## src/rtl/mcs4_pkg.sv

```systemverilog
// Shared MCS-4 bus types and opcode constants for the i4004/i4001/i4002 models.
package mcs4;

  typedef enum logic [2:0] {
    CycA1 = 3'd0,
    CycA2 = 3'd1,
    CycA3 = 3'd2,
    CycM1 = 3'd3,
    CycM2 = 3'd4,
    CycX1 = 3'd5,
    CycX2 = 3'd6,
    CycX3 = 3'd7
  } instr_cyc_t;

  // OPA encodings of the I/O and RAM group (OPR = 4'hE); OPA[3] set means a read.
  typedef enum logic [3:0] {
    OpaWrm = 4'h0,
    OpaWmp = 4'h1,
    OpaWrr = 4'h2,
    OpaWpm = 4'h3,
    OpaWr0 = 4'h4,
    OpaWr1 = 4'h5,
    OpaWr2 = 4'h6,
    OpaWr3 = 4'h7,
    OpaSbm = 4'h8,
    OpaRdm = 4'h9,
    OpaRdr = 4'hA,
    OpaAdm = 4'hB,
    OpaRd0 = 4'hC,
    OpaRd1 = 4'hD,
    OpaRd2 = 4'hE,
    OpaRd3 = 4'hF
  } ioram_opa_t;

  typedef logic [3:0]  char_t;
  typedef logic [7:0]  byte_t;
  typedef logic [11:0] addr_t;

  localparam char_t OPR_IO      = 4'hE;
  localparam char_t OPR_FIM_SRC = 4'h2;

  function automatic logic is_src(input char_t opr, input char_t opa);
    return (opr == OPR_FIM_SRC) && opa[0];
  endfunction

  function automatic logic is_io_read(input char_t opr, input char_t opa);
    return (opr == OPR_IO) && opa[3];
  endfunction

  function automatic logic is_io_write(input char_t opr, input char_t opa);
    return (opr == OPR_IO) && !opa[3];
  endfunction

endpackage

```

## src/rtl/mcs4_cyc_gen.sv

```systemverilog
// 8-phase MCS-4 instruction-cycle counter with sync decode; resets into X3 so A1 follows.
module mcs4_cyc_gen
  import mcs4::*;
(
  input  logic       clk,
  input  logic       rst,
  output logic [2:0] icyc,
  output logic       sync
);

  instr_cyc_t icyc_q, icyc_d;

  always_comb begin
    icyc_d = CycA1;
    if (icyc_q != CycX3) begin
      icyc_d = instr_cyc_t'(icyc_q + 3'd1);
    end
  end

  always_ff @(posedge clk) begin
    if (rst) begin
      icyc_q <= CycX3;
    end else begin
      icyc_q <= icyc_d;
    end
  end

  assign icyc = icyc_q;
  assign sync = (icyc_q == CycX3);

endmodule

```

## src/rtl/i4004_bus_ctrl.sv

```systemverilog
// CPU-side MCS-4 bus master: address drive, OPR/OPA capture, CM-ROM strobe and X2/X3 operands.
module i4004_bus_ctrl
  import mcs4::*;
(
  input  logic        clk,
  input  logic        rst,
  output logic        sync,
  output logic        cl_rom,
  output logic        cm_rom,
  input  logic [3:0]  dbus_in,
  output logic [3:0]  dbus_out,
  input  logic [11:0] pc,
  input  logic [7:0]  src_data,
  input  logic [3:0]  acc,
  output logic [7:0]  instr,
  output logic        instr_valid,
  output logic [3:0]  io_rdata,
  output logic        io_rdata_valid
);

  logic [2:0] icyc_raw;
  instr_cyc_t icyc;

  mcs4_cyc_gen u_cyc_gen (
    .clk  (clk),
    .rst  (rst),
    .icyc (icyc_raw),
    .sync (sync)
  );

  assign icyc = instr_cyc_t'(icyc_raw);

  addr_t addr_q;
  char_t opr_q, opa_q, io_rdata_q;
  logic  cl_rom_q;
  logic  op_io, op_wr, op_rd, op_src;

  always_comb begin
    op_io  = (opr_q == OPR_IO);
    op_wr  = is_io_write(opr_q, opa_q);
    op_rd  = is_io_read(opr_q, opa_q);
    op_src = is_src(opr_q, opa_q);
  end

  // cl_rom is a plain delayed copy of rst, so it is deliberately outside the reset branch.
  always_ff @(posedge clk) begin
    cl_rom_q <= rst;
    if (rst) begin
      addr_q     <= '0;
      opr_q      <= '0;
      opa_q      <= '0;
      io_rdata_q <= '0;
    end else begin
      if (icyc == CycX3) addr_q <= pc;
      if (icyc == CycM1) opr_q <= dbus_in;
      if (icyc == CycM2) opa_q <= dbus_in;
      if (icyc == CycX2 && op_rd) io_rdata_q <= dbus_in;
    end
  end

  always_comb begin
    dbus_out       = '0;
    cm_rom         = 1'b0;
    instr_valid    = 1'b0;
    io_rdata_valid = 1'b0;
    case (icyc)
      CycA1: dbus_out = addr_q[3:0];
      CycA2: dbus_out = addr_q[7:4];
      CycA3: dbus_out = addr_q[11:8];
      CycM1: ;
      // OPR was latched at the end of M1, so the strobe decode is already valid here.
      CycM2: cm_rom = op_io;
      CycX1: instr_valid = 1'b1;
      CycX2: begin
        if (op_wr) begin
          dbus_out = acc;
        end else if (op_src) begin
          dbus_out = src_data[7:4];
          cm_rom   = 1'b1;
        end
      end
      CycX3: begin
        if (op_src) dbus_out = src_data[3:0];
        io_rdata_valid = op_rd;
      end
    endcase
  end

  assign instr    = {opr_q, opa_q};
  assign io_rdata = io_rdata_q;
  assign cl_rom   = cl_rom_q;

endmodule

```

## config.mk

```make
export PLATFORM = asap7
export DESIGN_NAME = i4004_bus_ctrl
export DESIGN_NICKNAME = d
export VERILOG_FILES = /design/src/rtl/mcs4_pkg.sv /design/src/rtl/mcs4_cyc_gen.sv /design/src/rtl/i4004_bus_ctrl.sv
export SDC_FILE = /design/constraint.sdc
export NUM_CORES = 1
export LEC_CHECK = 0
export BUFFER_PORTS_ARGS = -buffer_cell BUFx2_ASAP7_75t_R
export CORE_MARGIN = 3
export CORE_UTILIZATION = 48
export CORNER = BC
export CTS_BUF_LIST = BUFx4_ASAP7_75t_R
export DETAILED_ROUTE_END_ITERATION = 16
export GPL_TIMING_DRIVEN = 0
export HOLD_SLACK_MARGIN = 15.0
export MAX_ROUTING_LAYER = M5
export PLACE_DENSITY_LB_ADDON = 0.2
export SLEW_MARGIN = 20
export SYNTH_ARGS = -nofsm -noshare
export SYNTH_HDL_FRONTEND = slang
export SYNTH_SLANG_ARGS = --single-unit
```

## constraint.sdc

```tcl
# times in ps, capacitances in fF
create_clock -name clk -period 137 [get_ports clk]
set_input_delay 6.85 -clock clk [delete_from_list [all_inputs] [get_ports clk]]
set_output_delay 6.85 -clock clk [all_outputs]
set_load 1 [all_outputs]
```

After elaboration in Yosys (flattened, before gate mapping)
Cells that the tools add are included.
{"block": "totals", "regBits": 28, "input_bits": 30, "out_inout_bits": 21, "wordCells": 33}
{"block": "op_classes", "add_sub_neg": 1, "n_eq_ne": 10, "n_mux": 10, "reduce_logical": 6}
{"cell": "case mux 4 bit (5 select lines)", "n": 1}
{"cell": "== test 3 bit (second input constant)", "n": 4}
{"cell": "2-to-1 mux 4 bit", "n": 3}
{"cell": "== test 3 x 2 -> 1 bit (second input constant)", "n": 2}
{"cell": "== test 4 x 2 -> 1 bit (second input constant)", "n": 1}
{"cell": "== test 4 bit (second input constant)", "n": 1}
{"cell": "logical AND 1 bit", "n": 4}
{"cell": "2-to-1 mux 1 bit", "n": 4}
{"cell": "adder 3 x 1 -> 3 bit (second input constant)", "n": 1}
{"cell": "== test 3 x 1 -> 1 bit (second input constant)", "n": 1}
{"cell": "zero test 3 bit", "n": 1}
{"cell": "2-to-1 mux 3 bit", "n": 1}
{"cell": "!= test 3 bit (second input constant)", "n": 1}
{"cell": "case mux 1 bit (2 select lines)", "n": 1}
{"cell": "zero test 1 bit", "n": 1}

Logic depth before layout (Yosys ltp)
Gate-level depths: netlist of run 1.
{"block": "depth", "ltp_word": 5, "depth_mapped": 7, "ltp_nobuf": 4}

By module
From an unflattened synthesis of run 1, not the netlist that was laid out.
{"block": "unflattened", "hier_cells": 159, "hier_area_um2": 20.485}
{"module": "i4004_bus_ctrl", "instances": 1, "cells_per_inst": 146, "area_per_inst_um2": 18.764, "seq_area_each_um2": 7.290}
{"module": "mcs4_cyc_gen", "instances": 1, "cells_per_inst": 13, "area_per_inst_um2": 1.720, "seq_area_each_um2": 0.875}

Worst setup path after synthesis of run 1
No wires, ideal clock.
{"block": "synth_path", "kind": "register to register", "startpoint": "register u_cyc_gen.icyc_q[1] (netlist: u_cyc_gen.icyc[1])", "endpoint": "register addr_q[0]", "setup_ps": 15.2, "t_arrival_ps": 138.6, "required_ps": 121.8, "slack_ps": -16.8, "path_stages_with_launch": 7, "path_buffers": 3, "synth_period_minus_slack_ps": 153.8, "cell_sequence": "DFFHQNx1 BUFx6f OR3x1 BUFx6f BUFx3 NAND2x1 OA211x2"}
{"block": "synth_between", "elab_chain_len": 1}
{"element": "from (decl)", "line": "mcs4_cyc_gen.sv:11", "text": "instr_cyc_t icyc_q, icyc_d;"}
{"element": "from (signal assigned)", "line": "mcs4_cyc_gen.sv:22", "text": "icyc_q <= CycX3;"}
{"element": "from (signal assigned)", "line": "mcs4_cyc_gen.sv:24", "text": "icyc_q <= icyc_d;"}
{"element": "== test 3 bit", "line": "i4004_bus_ctrl.sv:54", "text": "if (icyc == CycX3) addr_q <= pc;"}
{"element": "to (signal assigned)", "line": "i4004_bus_ctrl.sv:54"}
{"element": "to (decl)", "line": "i4004_bus_ctrl.sv:33", "text": "addr_t addr_q;"}
Every way passes these cells.
A chain may end at the register's enable or synchronous reset.

Worst setup path in the final report of run 1
{"block": "layout_path", "startpoint": "register u_cyc_gen.icyc_q[2] (netlist: u_cyc_gen.icyc[2])", "endpoint": "output port dbus_out[2]"}
{"block": "layout_between", "elab_chain_len": 2, "elab_cells_between_ends": 6, "cone_classes": "4 x eq/ne; 1 x mux; 1 x reduce/logical"}
{"element": "== test 3 bit (tied with other cells)", "line": "i4004_bus_ctrl.sv:66", "text": "case (icyc)"}
{"element": "case mux 4 bit (5 select lines) (*)", "line": "i4004_bus_ctrl.sv:66"}
{"element": "to (decl)", "line": "i4004_bus_ctrl.sv:11", "text": "output logic [3:0] dbus_out,"}
Mark *: on every way between the ends. The rest lies on a longest branch, timed or not.

==> flow_metrics.env, run 1 <==
export IMPL_n_antenna_cell=0
export IMPL_max_cap_viol_count=0
export IMPL_die_height_um=12.5
export IMPL_violations="setup timing"
export IMPL_yosys_area_top_type_share=0.403
export IMPL_whs_ps=16.5
export IMPL_ys_warn_count=1
export IMPL_synth_seq_cells=28
export IMPL_setup_slack_ps=-73.8
export IMPL_synthTopCellsByArea="DFFHQNx1 40%, OA211x2 16%, NAND2x1 7.8%"
export IMPL_outcome="complete, but fails checks"
export IMPL_viasPerCell=6.02
export IMPL_final_common_cell="BUFx2"
export IMPL_yosys_area_share_simple=0.217
export IMPL_max_clock_path_buffers=2
export IMPL_cpMaxStageDelayCell="DFFHQNx1"
export IMPL_hold_viol_final=0
export IMPL_syn_nets=189
export IMPL_rr_worst_depth=11
export IMPL_drt_total_wl_um=625
export IMPL_grt_max_degree=16
export IMPL_clk_latency_ps=41
export IMPL_critPathBufInv=5
export IMPL_vias=1934
export IMPL_seq_area_frac_synth=0.403
export IMPL_cp_top_family="buffers and inverters"
export IMPL_endpoint_kind="output pin"
export IMPL_ir_worst_vdd_uv=10400
export IMPL_cp_max_fo=4
export IMPL_min_from="rst"
export IMPL_synth_compound_area_frac=0.250
export IMPL_finish_utilization=0.817
export IMPL_worstSetupPathType="flop to output pin"
export IMPL_min_to="cl_rom"
export IMPL_multiInputGateArea_sq_um=10.1
export IMPL_post_route_period_util=1.54
export IMPL_cts_sinks=28
export IMPL_wl_per_cell_um=1.95
export IMPL_num_rows=23
export IMPL_nets=306
export IMPL_fmax_ghz=4.74
export IMPL_core_area_sq_um=39.9
export IMPL_grt_pass1_vias=1846
export IMPL_io_pins=51
export IMPL_setup_viol=33
export IMPL_syn_area_sq_um=20.3
export IMPL_syn_area_per_cell_sq_um=0.128
export IMPL_crit_path_start_kind="flop"
export IMPL_clk_pin_slew_ps=22
export IMPL_grt_pass1_wl_um=932
export IMPL_crit_chain="BUFx6f, OR3x1, BUFx6f, INVx5, BUFx12f, AO22x2, AO221x2, BUFx3"
export IMPL_crit_required_ps=130
export IMPL_cts_root_buf="BUFx4"
export IMPL_slew_headroom=0.890
export IMPL_cpMostUsedCell="BUFx6f"
export IMPL_overflow=0
export IMPL_mostFrequentLayoutCells="89 x BUFx2, 28 x OA211x2, 28 x DFFHQNx1"
export IMPL_die_area_sq_um=156
export IMPL_maxSlewViolCount=0
export IMPL_final_seq_area_sq_um=8.16
export IMPL_period_needed_ps=211
export IMPL_cp_arrival_ps=204
export IMPL_fill_cells=166
export IMPL_ys_types=23
export IMPL_drt_pass1_iterations=2
export IMPL_start_util=0.508
export IMPL_rsz0062_at_grt="yes"
export IMPL_die_x_um=12.5
export IMPL_syn_inst=159
export IMPL_worst_slew_pin_slew_ps=35.2
export IMPL_min_path_type="primary input to flop"
export IMPL_r2r_start="u_cyc_gen.icyc[2]"
export IMPL_htree_levels=1
export IMPL_synth_top_cell_by_area="DFFHQNx1"
export IMPL_power_mw=0.827
export IMPL_synth_xor_area_frac=0
export IMPL_drive_above_1_share=0.662
export IMPL_regToRegSetupSlack_ps=-62
export IMPL_routabilityCongestion=0.594
export IMPL_crit_path_max_incr_delay_ps=40
export IMPL_cts_tree="built"
export IMPL_r2r_end="addr_q[7]"
export IMPL_dp_hpwl_um=431
export IMPL_io_buffers=50
export IMPL_hold_path_depth=5
export IMPL_track_usage=0.0611
export IMPL_p_per_area_nw_per_um2=25400
export IMPL_skew_ps=2.10
export IMPL_cellLeakagePower_nw=22.6
export IMPL_drc_errors=0
export IMPL_area_delta_synth_final_pct=60.7
export IMPL_drt_iter0_drc=68
export IMPL_synth_comb_area_leader="compound AO/OA/AOI/OAI gates"
export IMPL_final_antenna_net_count=0
export IMPL_synthAdderAreaFrac=0
export IMPL_cts_made_buffers=3
through the flow:
step | setup TNS [ps] | worst slack [ps] | cells | instance area, sq um
2_1_floorplan | -235 | -15.9 | 159 | 20.5
3_3_place_gp | -469 | -34.1 | 255 | 25.5
3_5_place_dp | -481 | -34.2 | 255 | 25.5
4_1_cts | -1202 | -71.3 | 316 | 31.6
5_1_grt | -1566 | -77.5 | 321 | 32.6
6_report | -1455 | -73.8 | 321 | 32.6
timing repair:
action / CTS / global route
pin swaps: 8 / 17
hold endpoints to repair: 28 / 0
setup buffers: 12 / 10
endpoints found under the setup margin: 33 / 34
gates cloned: 1 / 0
hold buffers: 44 / 0
resized for setup: 28 / 28
sequential cells by signal, indices dropped and copies added (netlist names):
name / flops
opa_q: 4
io_rdata: 4
addr_q: 12
cl_rom: 1
opr_q: 4
u_cyc_gen.icyc: 3
routing by layer:
layer | vias to the layer above | GRT usage | routed length, um
M1 | 779 | - | -
M2 | 1022 | 0.0992 | 219
M3 | 110 | 0.0889 | 291
M4 | 23 | 0.0263 | 86
M5 | 0 | 0.0140 | 28
M6 | 0 | - | 0
M7 | - | - | 0
worst register-to-register path, stage by stage (launching register included):
cell and delay [ps]:
DFFHQNx1 40, BUFx6f 15, OR3x1 24, BUFx6f 16, INVx5 7, BUFx12f 12
BUFx3 12, BUFx6f 12, BUFx12f 11, BUFx6f 11, BUFx12f 12, OA211x2 20
layout make-up:
| cell class | count | share of cell area |
|---|---|---|
| Clock buffer | 3 | 0.00939 |
| Buffer | 9 | 0.0358 |
| Multi-Input combinational cell | 92 | 0.309 |
| Clock inverter | 1 | 0.00179 |
| Sequential cell | 28 | 0.250 |
| Inverter | 27 | 0.0403 |
| Tap cell | 46 | 0.0411 |
| Timing Repair Buffer | 115 | 0.313 |
how the worst max path moves through the flow:
stage                            from           to  cells after the start  slack (ps)
floorplan           u_cyc_gen.icyc[2]  dbus_out[2]                      7         -16
detailed placement  u_cyc_gen.icyc[0]  dbus_out[2]                      8         -34
global route        u_cyc_gen.icyc[2]  dbus_out[2]                      8         -77
CTS                 u_cyc_gen.icyc[1]  dbus_out[2]                      8         -71
global placement    u_cyc_gen.icyc[0]  dbus_out[2]                      8         -34
finish              u_cyc_gen.icyc[2]  dbus_out[2]                      8         -74
power by group:
group          switching (mW)  leakage [nW]  total, mW  internal (mW)
Sequential             0.0181          4.47      0.361          0.343
Clock                  0.0970         0.261      0.153         0.0558
Combinational           0.116          17.8      0.313          0.197
cells in the mapped netlist, drive strengths merged:
master and count:
AND5 1, DFFHQN 28, AO221 4, INV 27, OA21 4, AND3 8
AO22 4, OR3 4, NAND2 18, AND4 1, OR2 11, AO21 3
BUF 12, OR4 5, OA211 28, NOR2 1
cell families after synthesis:
family	after synthesis
and+or+nand+nor	49
buffers and inverters	39
DFF	28
AOI/OAI and AO/OA	43
Note: power is estimated with default switching activity, not from simulation.
==> inputs of run 2 (changes only) <==
- CAP_MARGIN: unset -> 20
- CORE_UTILIZATION: 48 -> 53
- clock period: 137 -> 200 ps (I/O delays scaled with it)
==> flow_metrics.env, run 2 (synthesized netlist as in run 1, its figures left out) <==
export IMPL_drt_total_wl_um=597
export IMPL_worstSetupPathType="flop to output pin"
export IMPL_ir_worst_vdd_uv=6450
export IMPL_rsz0062_at_grt="yes"
export IMPL_final_area_sq_um=29.4
export IMPL_viasPerCell=5.92
export IMPL_p_int_mw=0.367
export IMPL_route_m3_wl_um=255
export IMPL_largest_reg_flops=12
export IMPL_clk_pin_slew_ps=22
export IMPL_vias=1805
export IMPL_cpMostUsedCell="BUFx6f"
export IMPL_grt_max_degree=16
export IMPL_totalNegativeSetupSlack_ps=-53.7
export IMPL_clk_latency_ps=41
export IMPL_cts_made_buffers=3
export IMPL_mostFrequentLayoutCells="91 x BUFx2, 28 x OA211x2, 28 x DFFHQNx1"
export IMPL_violations="setup timing"
export IMPL_cts_sinks=28
export IMPL_cp_max_fo=6
export IMPL_n_antenna_cell=0
export IMPL_io_buffers=50
export IMPL_period_needed_ps=213
export IMPL_endpoint_kind="output pin"
export IMPL_dp_hpwl_um=431
export IMPL_dr_wl_m4_um=88
export IMPL_regToRegSetupSlack_ps=14
export IMPL_m2_usage=0.104
export IMPL_grt_pass1_wl_um=933
export IMPL_min_to="addr_q[7]"
export IMPL_dp_slack_ps=24.2
export IMPL_placed_area_sq_um=25.2
export IMPL_fill_cells=171
export IMPL_p_per_area_nw_per_um2=17300
export IMPL_drive_above_1_share=0.628
export IMPL_core_area_sq_um=36.6
export IMPL_critPathBufInv=5
export IMPL_crit_chain="BUFx6f, OR3x1, BUFx6f, INVx5, BUFx12f, AO22x2, AO221x2, BUFx3"
export IMPL_grt_pass1_vias=1821
export IMPL_r2r_start="u_cyc_gen.icyc[1]"
export IMPL_io_pins=51
export IMPL_slew_headroom=0.889
export IMPL_num_rows=22
export IMPL_fmax_ghz=4.69
export IMPL_cts_tree="built"
export IMPL_outcome="complete, but fails checks"
export IMPL_wl_per_cell_um=1.96
export IMPL_m4_usage=0.0282
export IMPL_final_antenna_net_count=0
export IMPL_cellLeakagePower_nw=18.9
export IMPL_drt_pass1_iterations=4
export IMPL_maxSlewViolCount=0
export IMPL_htree_levels=1
export IMPL_max_clock_path_buffers=2
export IMPL_crit_required_ps=190
export IMPL_min_path_type="primary input to flop"
export IMPL_overflow=0
export IMPL_sw_frac_of_total=0.280
export IMPL_busiest_layer="M2"
export IMPL_grt_use_m3=0.0895
export IMPL_cp_arrival_ps=203
export IMPL_drt_iter0_drc=78
export IMPL_hold_viol_final=0
export IMPL_routabilityCongestion=0.566
export IMPL_cp_top_family="buffers and inverters"
export IMPL_seqPwrFrac=0.484
export IMPL_drc_errors=0
export IMPL_track_usage=0.0633
export IMPL_cpMaxStageDelayCell="DFFHQNx1"
export IMPL_crit_path_start_kind="flop"
export IMPL_post_route_period_util=1.07
export IMPL_pwr_share_clk=0.201
export IMPL_wl_m2_um=228
export IMPL_final_common_cell="BUFx2"
export IMPL_skew_ps=2.17
export IMPL_start_util=0.555
export IMPL_die_height_um=12.2
export IMPL_area_delta_synth_final_pct=45.0
export IMPL_cts_root_buf="BUFx4"
export IMPL_die_x_um=12.2
export IMPL_finish_utilization=0.804
export IMPL_min_from="pc[7]"
export IMPL_crit_path_max_incr_delay_ps=41
export IMPL_nets=292
export IMPL_netSwitchingPower_mw=0.142
export IMPL_worst_slew_pin_slew_ps=35.4
export IMPL_max_cap_viol_count=0
export IMPL_setup_viol=5
export IMPL_die_area_sq_um=148
export IMPL_rr_worst_depth=8
export IMPL_whs_ps=15.2
export IMPL_combPwrFrac=0.315
export IMPL_hold_path_depth=4
export IMPL_setup_slack_ps=-13.2
export IMPL_r2r_end="opr_q[1]"
export IMPL_regMostFlops="addr_q"
run 2: stage by stage:
step / std cells / power [mW]
4_1_cts: 306 / 0.510
5_1_grt: 305 / 0.523
2_1_floorplan: 159 / 0.351
6_report: 305 / 0.509
3_5_place_dp: 253 / 0.384
3_3_place_gp: 253 / 0.381
run 2: area by class of cell:
| type | instances | area [sq um] | share of cell area |
|---|---|---|---|
| tap | 44 | 1.28 | 0.0436 |
| clock buffer | 3 | 0.306 | 0.0104 |
| multi-input combinational | 92 | 9.71 | 0.330 |
| buffer | 9 | 1.02 | 0.0347 |
| inverter | 27 | 1.30 | 0.0441 |
| clock inverter | 1 | 0.0583 | 0.00198 |
| timing repair buffer | 101 | 7.57 | 0.257 |
| sequential | 28 | 8.16 | 0.278 |
run 2: timing repair:
action,CTS,global route
gates resized for setup,6,6
endpoints found under the setup margin,6,7
pin swaps,3,1
hold endpoints to repair,28,0
setup buffers,9,2
hold buffers,40,0
run 2: power by group through the flow:
stage	clock network, mW	registers, mW	logic (mW)
2_1_floorplan	0	0.253	0.0984
5_1_grt	0.108	0.248	0.168
6_report	0.102	0.246	0.160
3_5_place_dp	0	0.254	0.130
4_1_cts	0.103	0.245	0.161
3_3_place_gp	0	0.253	0.128
run 2: worst max path at each step:
stage | endpoint | slack, ps | start | cells past startpoint
2_1_floorplan | dbus_out[2] | 43 | u_cyc_gen.icyc[1] | 7
3_3_place_gp | dbus_out[2] | 25 | u_cyc_gen.icyc[1] | 8
3_5_place_dp | dbus_out[2] | 24 | u_cyc_gen.icyc[1] | 8
4_1_cts | dbus_out[2] | -12 | u_cyc_gen.icyc[1] | 8
5_1_grt | dbus_out[2] | -20 | u_cyc_gen.icyc[1] | 8
6_report | dbus_out[2] | -13 | u_cyc_gen.icyc[1] | 8
run 2: worst min-delay path: cells and delay by family:
| family | cells | cell delay, ps |
|---|---|---|
| compound gates | 1 | 23 |
| buf+inv | 2 | 22 |
| simple gates | 1 | 15 |
run 2: routing by layer:
metal	up-vias	share of wire
M2	913	0.38
M6	0	0
M3	122	0.43
M1	751	-
M4	19	0.15
M7	-	0
M5	0	0.042
==> inputs of run 3 (changes only) <==
==> constraint.sdc (replaced) <==
# times in ps, capacitances in fF
create_clock -name clk -period 200 [get_ports clk]
set_input_delay 30 -clock clk [delete_from_list [all_inputs] [get_ports clk]]
set_output_delay 30 -clock clk [all_outputs]
set_load 1 [all_outputs]
==> flow_metrics.env, run 3 (synthesized netlist as in run 1, its figures left out) <==
export IMPL_violations="setup timing"
export IMPL_cts_sinks=28
export IMPL_clk_latency_ps=41
export IMPL_clk_pin_slew_ps=21
export IMPL_drt_total_wl_um=553
export IMPL_worst_slew_pin_slew_ps=41.9
export IMPL_slew_headroom=0.869
export IMPL_cts_tree="built"
export IMPL_die_area_sq_um=148
export IMPL_drt_pass1_iterations=2
export IMPL_crit_required_ps=170
export IMPL_cpMaxStageDelayCell="DFFHQNx1"
export IMPL_largest_reg_flops=12
export IMPL_seqPwrFrac=0.483
export IMPL_mostFrequentLayoutCells="61 x BUFx2, 28 x OA211x2, 28 x DFFHQNx1"
export IMPL_core_area_sq_um=36.6
export IMPL_max_clock_path_buffers=2
export IMPL_die_x_um=12.2
export IMPL_drc_errors=0
export IMPL_vias=1690
export IMPL_rr_worst_depth=9
export IMPL_skew_ps=1.93
export IMPL_cpMostUsedCell="BUFx6f"
export IMPL_period_needed_ps=231
export IMPL_dr_wl_m4_um=78
export IMPL_fmax_ghz=4.33
export IMPL_combPwrFrac=0.317
export IMPL_p_per_area_nw_per_um2=18100
export IMPL_dp_slack_ps=4.23
export IMPL_p_int_mw=0.369
export IMPL_hold_path_depth=3
export IMPL_overflow=0
export IMPL_cp_max_fo=6
export IMPL_route_m3_wl_um=207
export IMPL_rsz0062_at_grt="yes"
export IMPL_cp_arrival_ps=201
export IMPL_pwr_share_clk=0.200
export IMPL_final_antenna_net_count=0
export IMPL_grt_pass1_vias=1646
export IMPL_crit_path_max_incr_delay_ps=40
export IMPL_cellLeakagePower_nw=18.6
export IMPL_hold_viol_final=0
export IMPL_dp_hpwl_um=431
export IMPL_grt_pass1_wl_um=845
export IMPL_io_pins=51
export IMPL_cts_made_buffers=3
export IMPL_nets=267
export IMPL_io_buffers=50
export IMPL_cts_root_buf="BUFx4"
export IMPL_n_antenna_cell=0
export IMPL_maxSlewViolCount=0
export IMPL_min_path_type="primary input to flop"
export IMPL_sw_frac_of_total=0.276
export IMPL_track_usage=0.0571
export IMPL_wl_m2_um=235
export IMPL_outcome="complete, but fails checks"
export IMPL_power_mw=0.510
export IMPL_setup_viol=7
export IMPL_worstSetupPathType="flop to output pin"
export IMPL_regMostFlops="addr_q"
export IMPL_post_route_period_util=1.15
export IMPL_crit_path_start_kind="flop"
export IMPL_final_common_cell="BUFx2"
export IMPL_wl_per_cell_um=1.98
export IMPL_drive_above_1_share=0.593
export IMPL_setup_slack_ps=-30.7
export IMPL_area_delta_synth_final_pct=39.3
export IMPL_htree_levels=1
export IMPL_routabilityCongestion=0.566
export IMPL_grt_max_degree=16
export IMPL_ir_worst_vdd_uv=6450
export IMPL_viasPerCell=6.04
export IMPL_die_height_um=12.2
export IMPL_max_cap_viol_count=0
export IMPL_crit_chain="BUFx6f, OR3x1, BUFx6f, INVx5, BUFx12f, AO22x2, AO221x2, BUFx3"
export IMPL_drt_iter0_drc=67
export IMPL_start_util=0.555
export IMPL_num_rows=22
export IMPL_endpoint_kind="output pin"
export IMPL_netSwitchingPower_mw=0.141
run 3: cell types whose count changed in the layout (fill, tap and decap cells not counted):
cell     previous run  this run
NOR2x2              0         1
BUFx12f             1         3
BUFx6f              2         5
NOR2x1              1         0
BUFx2              91        61
run 3: power groups by stage:
stage | clock, mW | combinational [mW] | sequential, mW
2_1_floorplan | 0 | 0.0984 | 0.253
3_3_place_gp | 0 | 0.128 | 0.253
3_5_place_dp | 0 | 0.130 | 0.254
4_1_cts | 0.103 | 0.155 | 0.245
5_1_grt | 0.107 | 0.169 | 0.247
6_report | 0.102 | 0.162 | 0.246
run 3: cell type report:
cell class / instances / area [sq um]
Multi-Input combinational cell: 92 / 9.77
Fill cell: 187 / 8.33
Sequential cell: 28 / 8.16
Timing Repair Buffer: 75 / 6.02
Buffer: 10 / 1.34
Inverter: 27 / 1.30
Tap cell: 44 / 1.28
Clock buffer: 3 / 0.306
Clock inverter: 1 / 0.0583
run 3: worst paths after layout:
path,from,end,slack (ps)
max,u_cyc_gen.icyc[1],dbus_out[2],-31
min,pc[3],addr_q[3],19
max reg2reg,u_cyc_gen.icyc[1],addr_q[9],17
min reg2reg,addr_q[5],addr_q[5],52
run 3: per-stage QoR:
step                cells  hold slack [ps]  TNS [ps]  cell area [sq um]  utilization
floorplan             159             20.8         0               20.3            -
global placement      253             35.7         0               25.2        0.689
detailed placement    253             36.0         0               25.2        0.689
CTS                   279             18.6      -184               27.7        0.758
global route          280             18.6      -219               28.2        0.772
finish                280             19.0      -177               28.2        0.772
run 3: layer usage:
metal  vias up  global-route usage  part of all wire
M1         701                   -                 -
M2         860               0.103              0.42
M3         112              0.0716              0.37
M4          17              0.0236              0.14
M5           0              0.0178             0.054
M6           0                   -                 0
M7           -                   -                 0
run 3: timing repair:
action                     CTS  global route
pin swaps                    4             1
gates resized for setup     10            11
hold buffers                11             0
setup buffers               11             3
setup endpoints to repair    7             7
hold endpoints to repair    16             0
run 3: worst max-delay path: cells and delay by family (launching register included):
kind                   cells  cell delay [ps]
AND/OR/NAND/NOR            1               21
flip-flops                 1               40
buffers and inverters      5               62
AO/OA/AOI/OAI              2               35
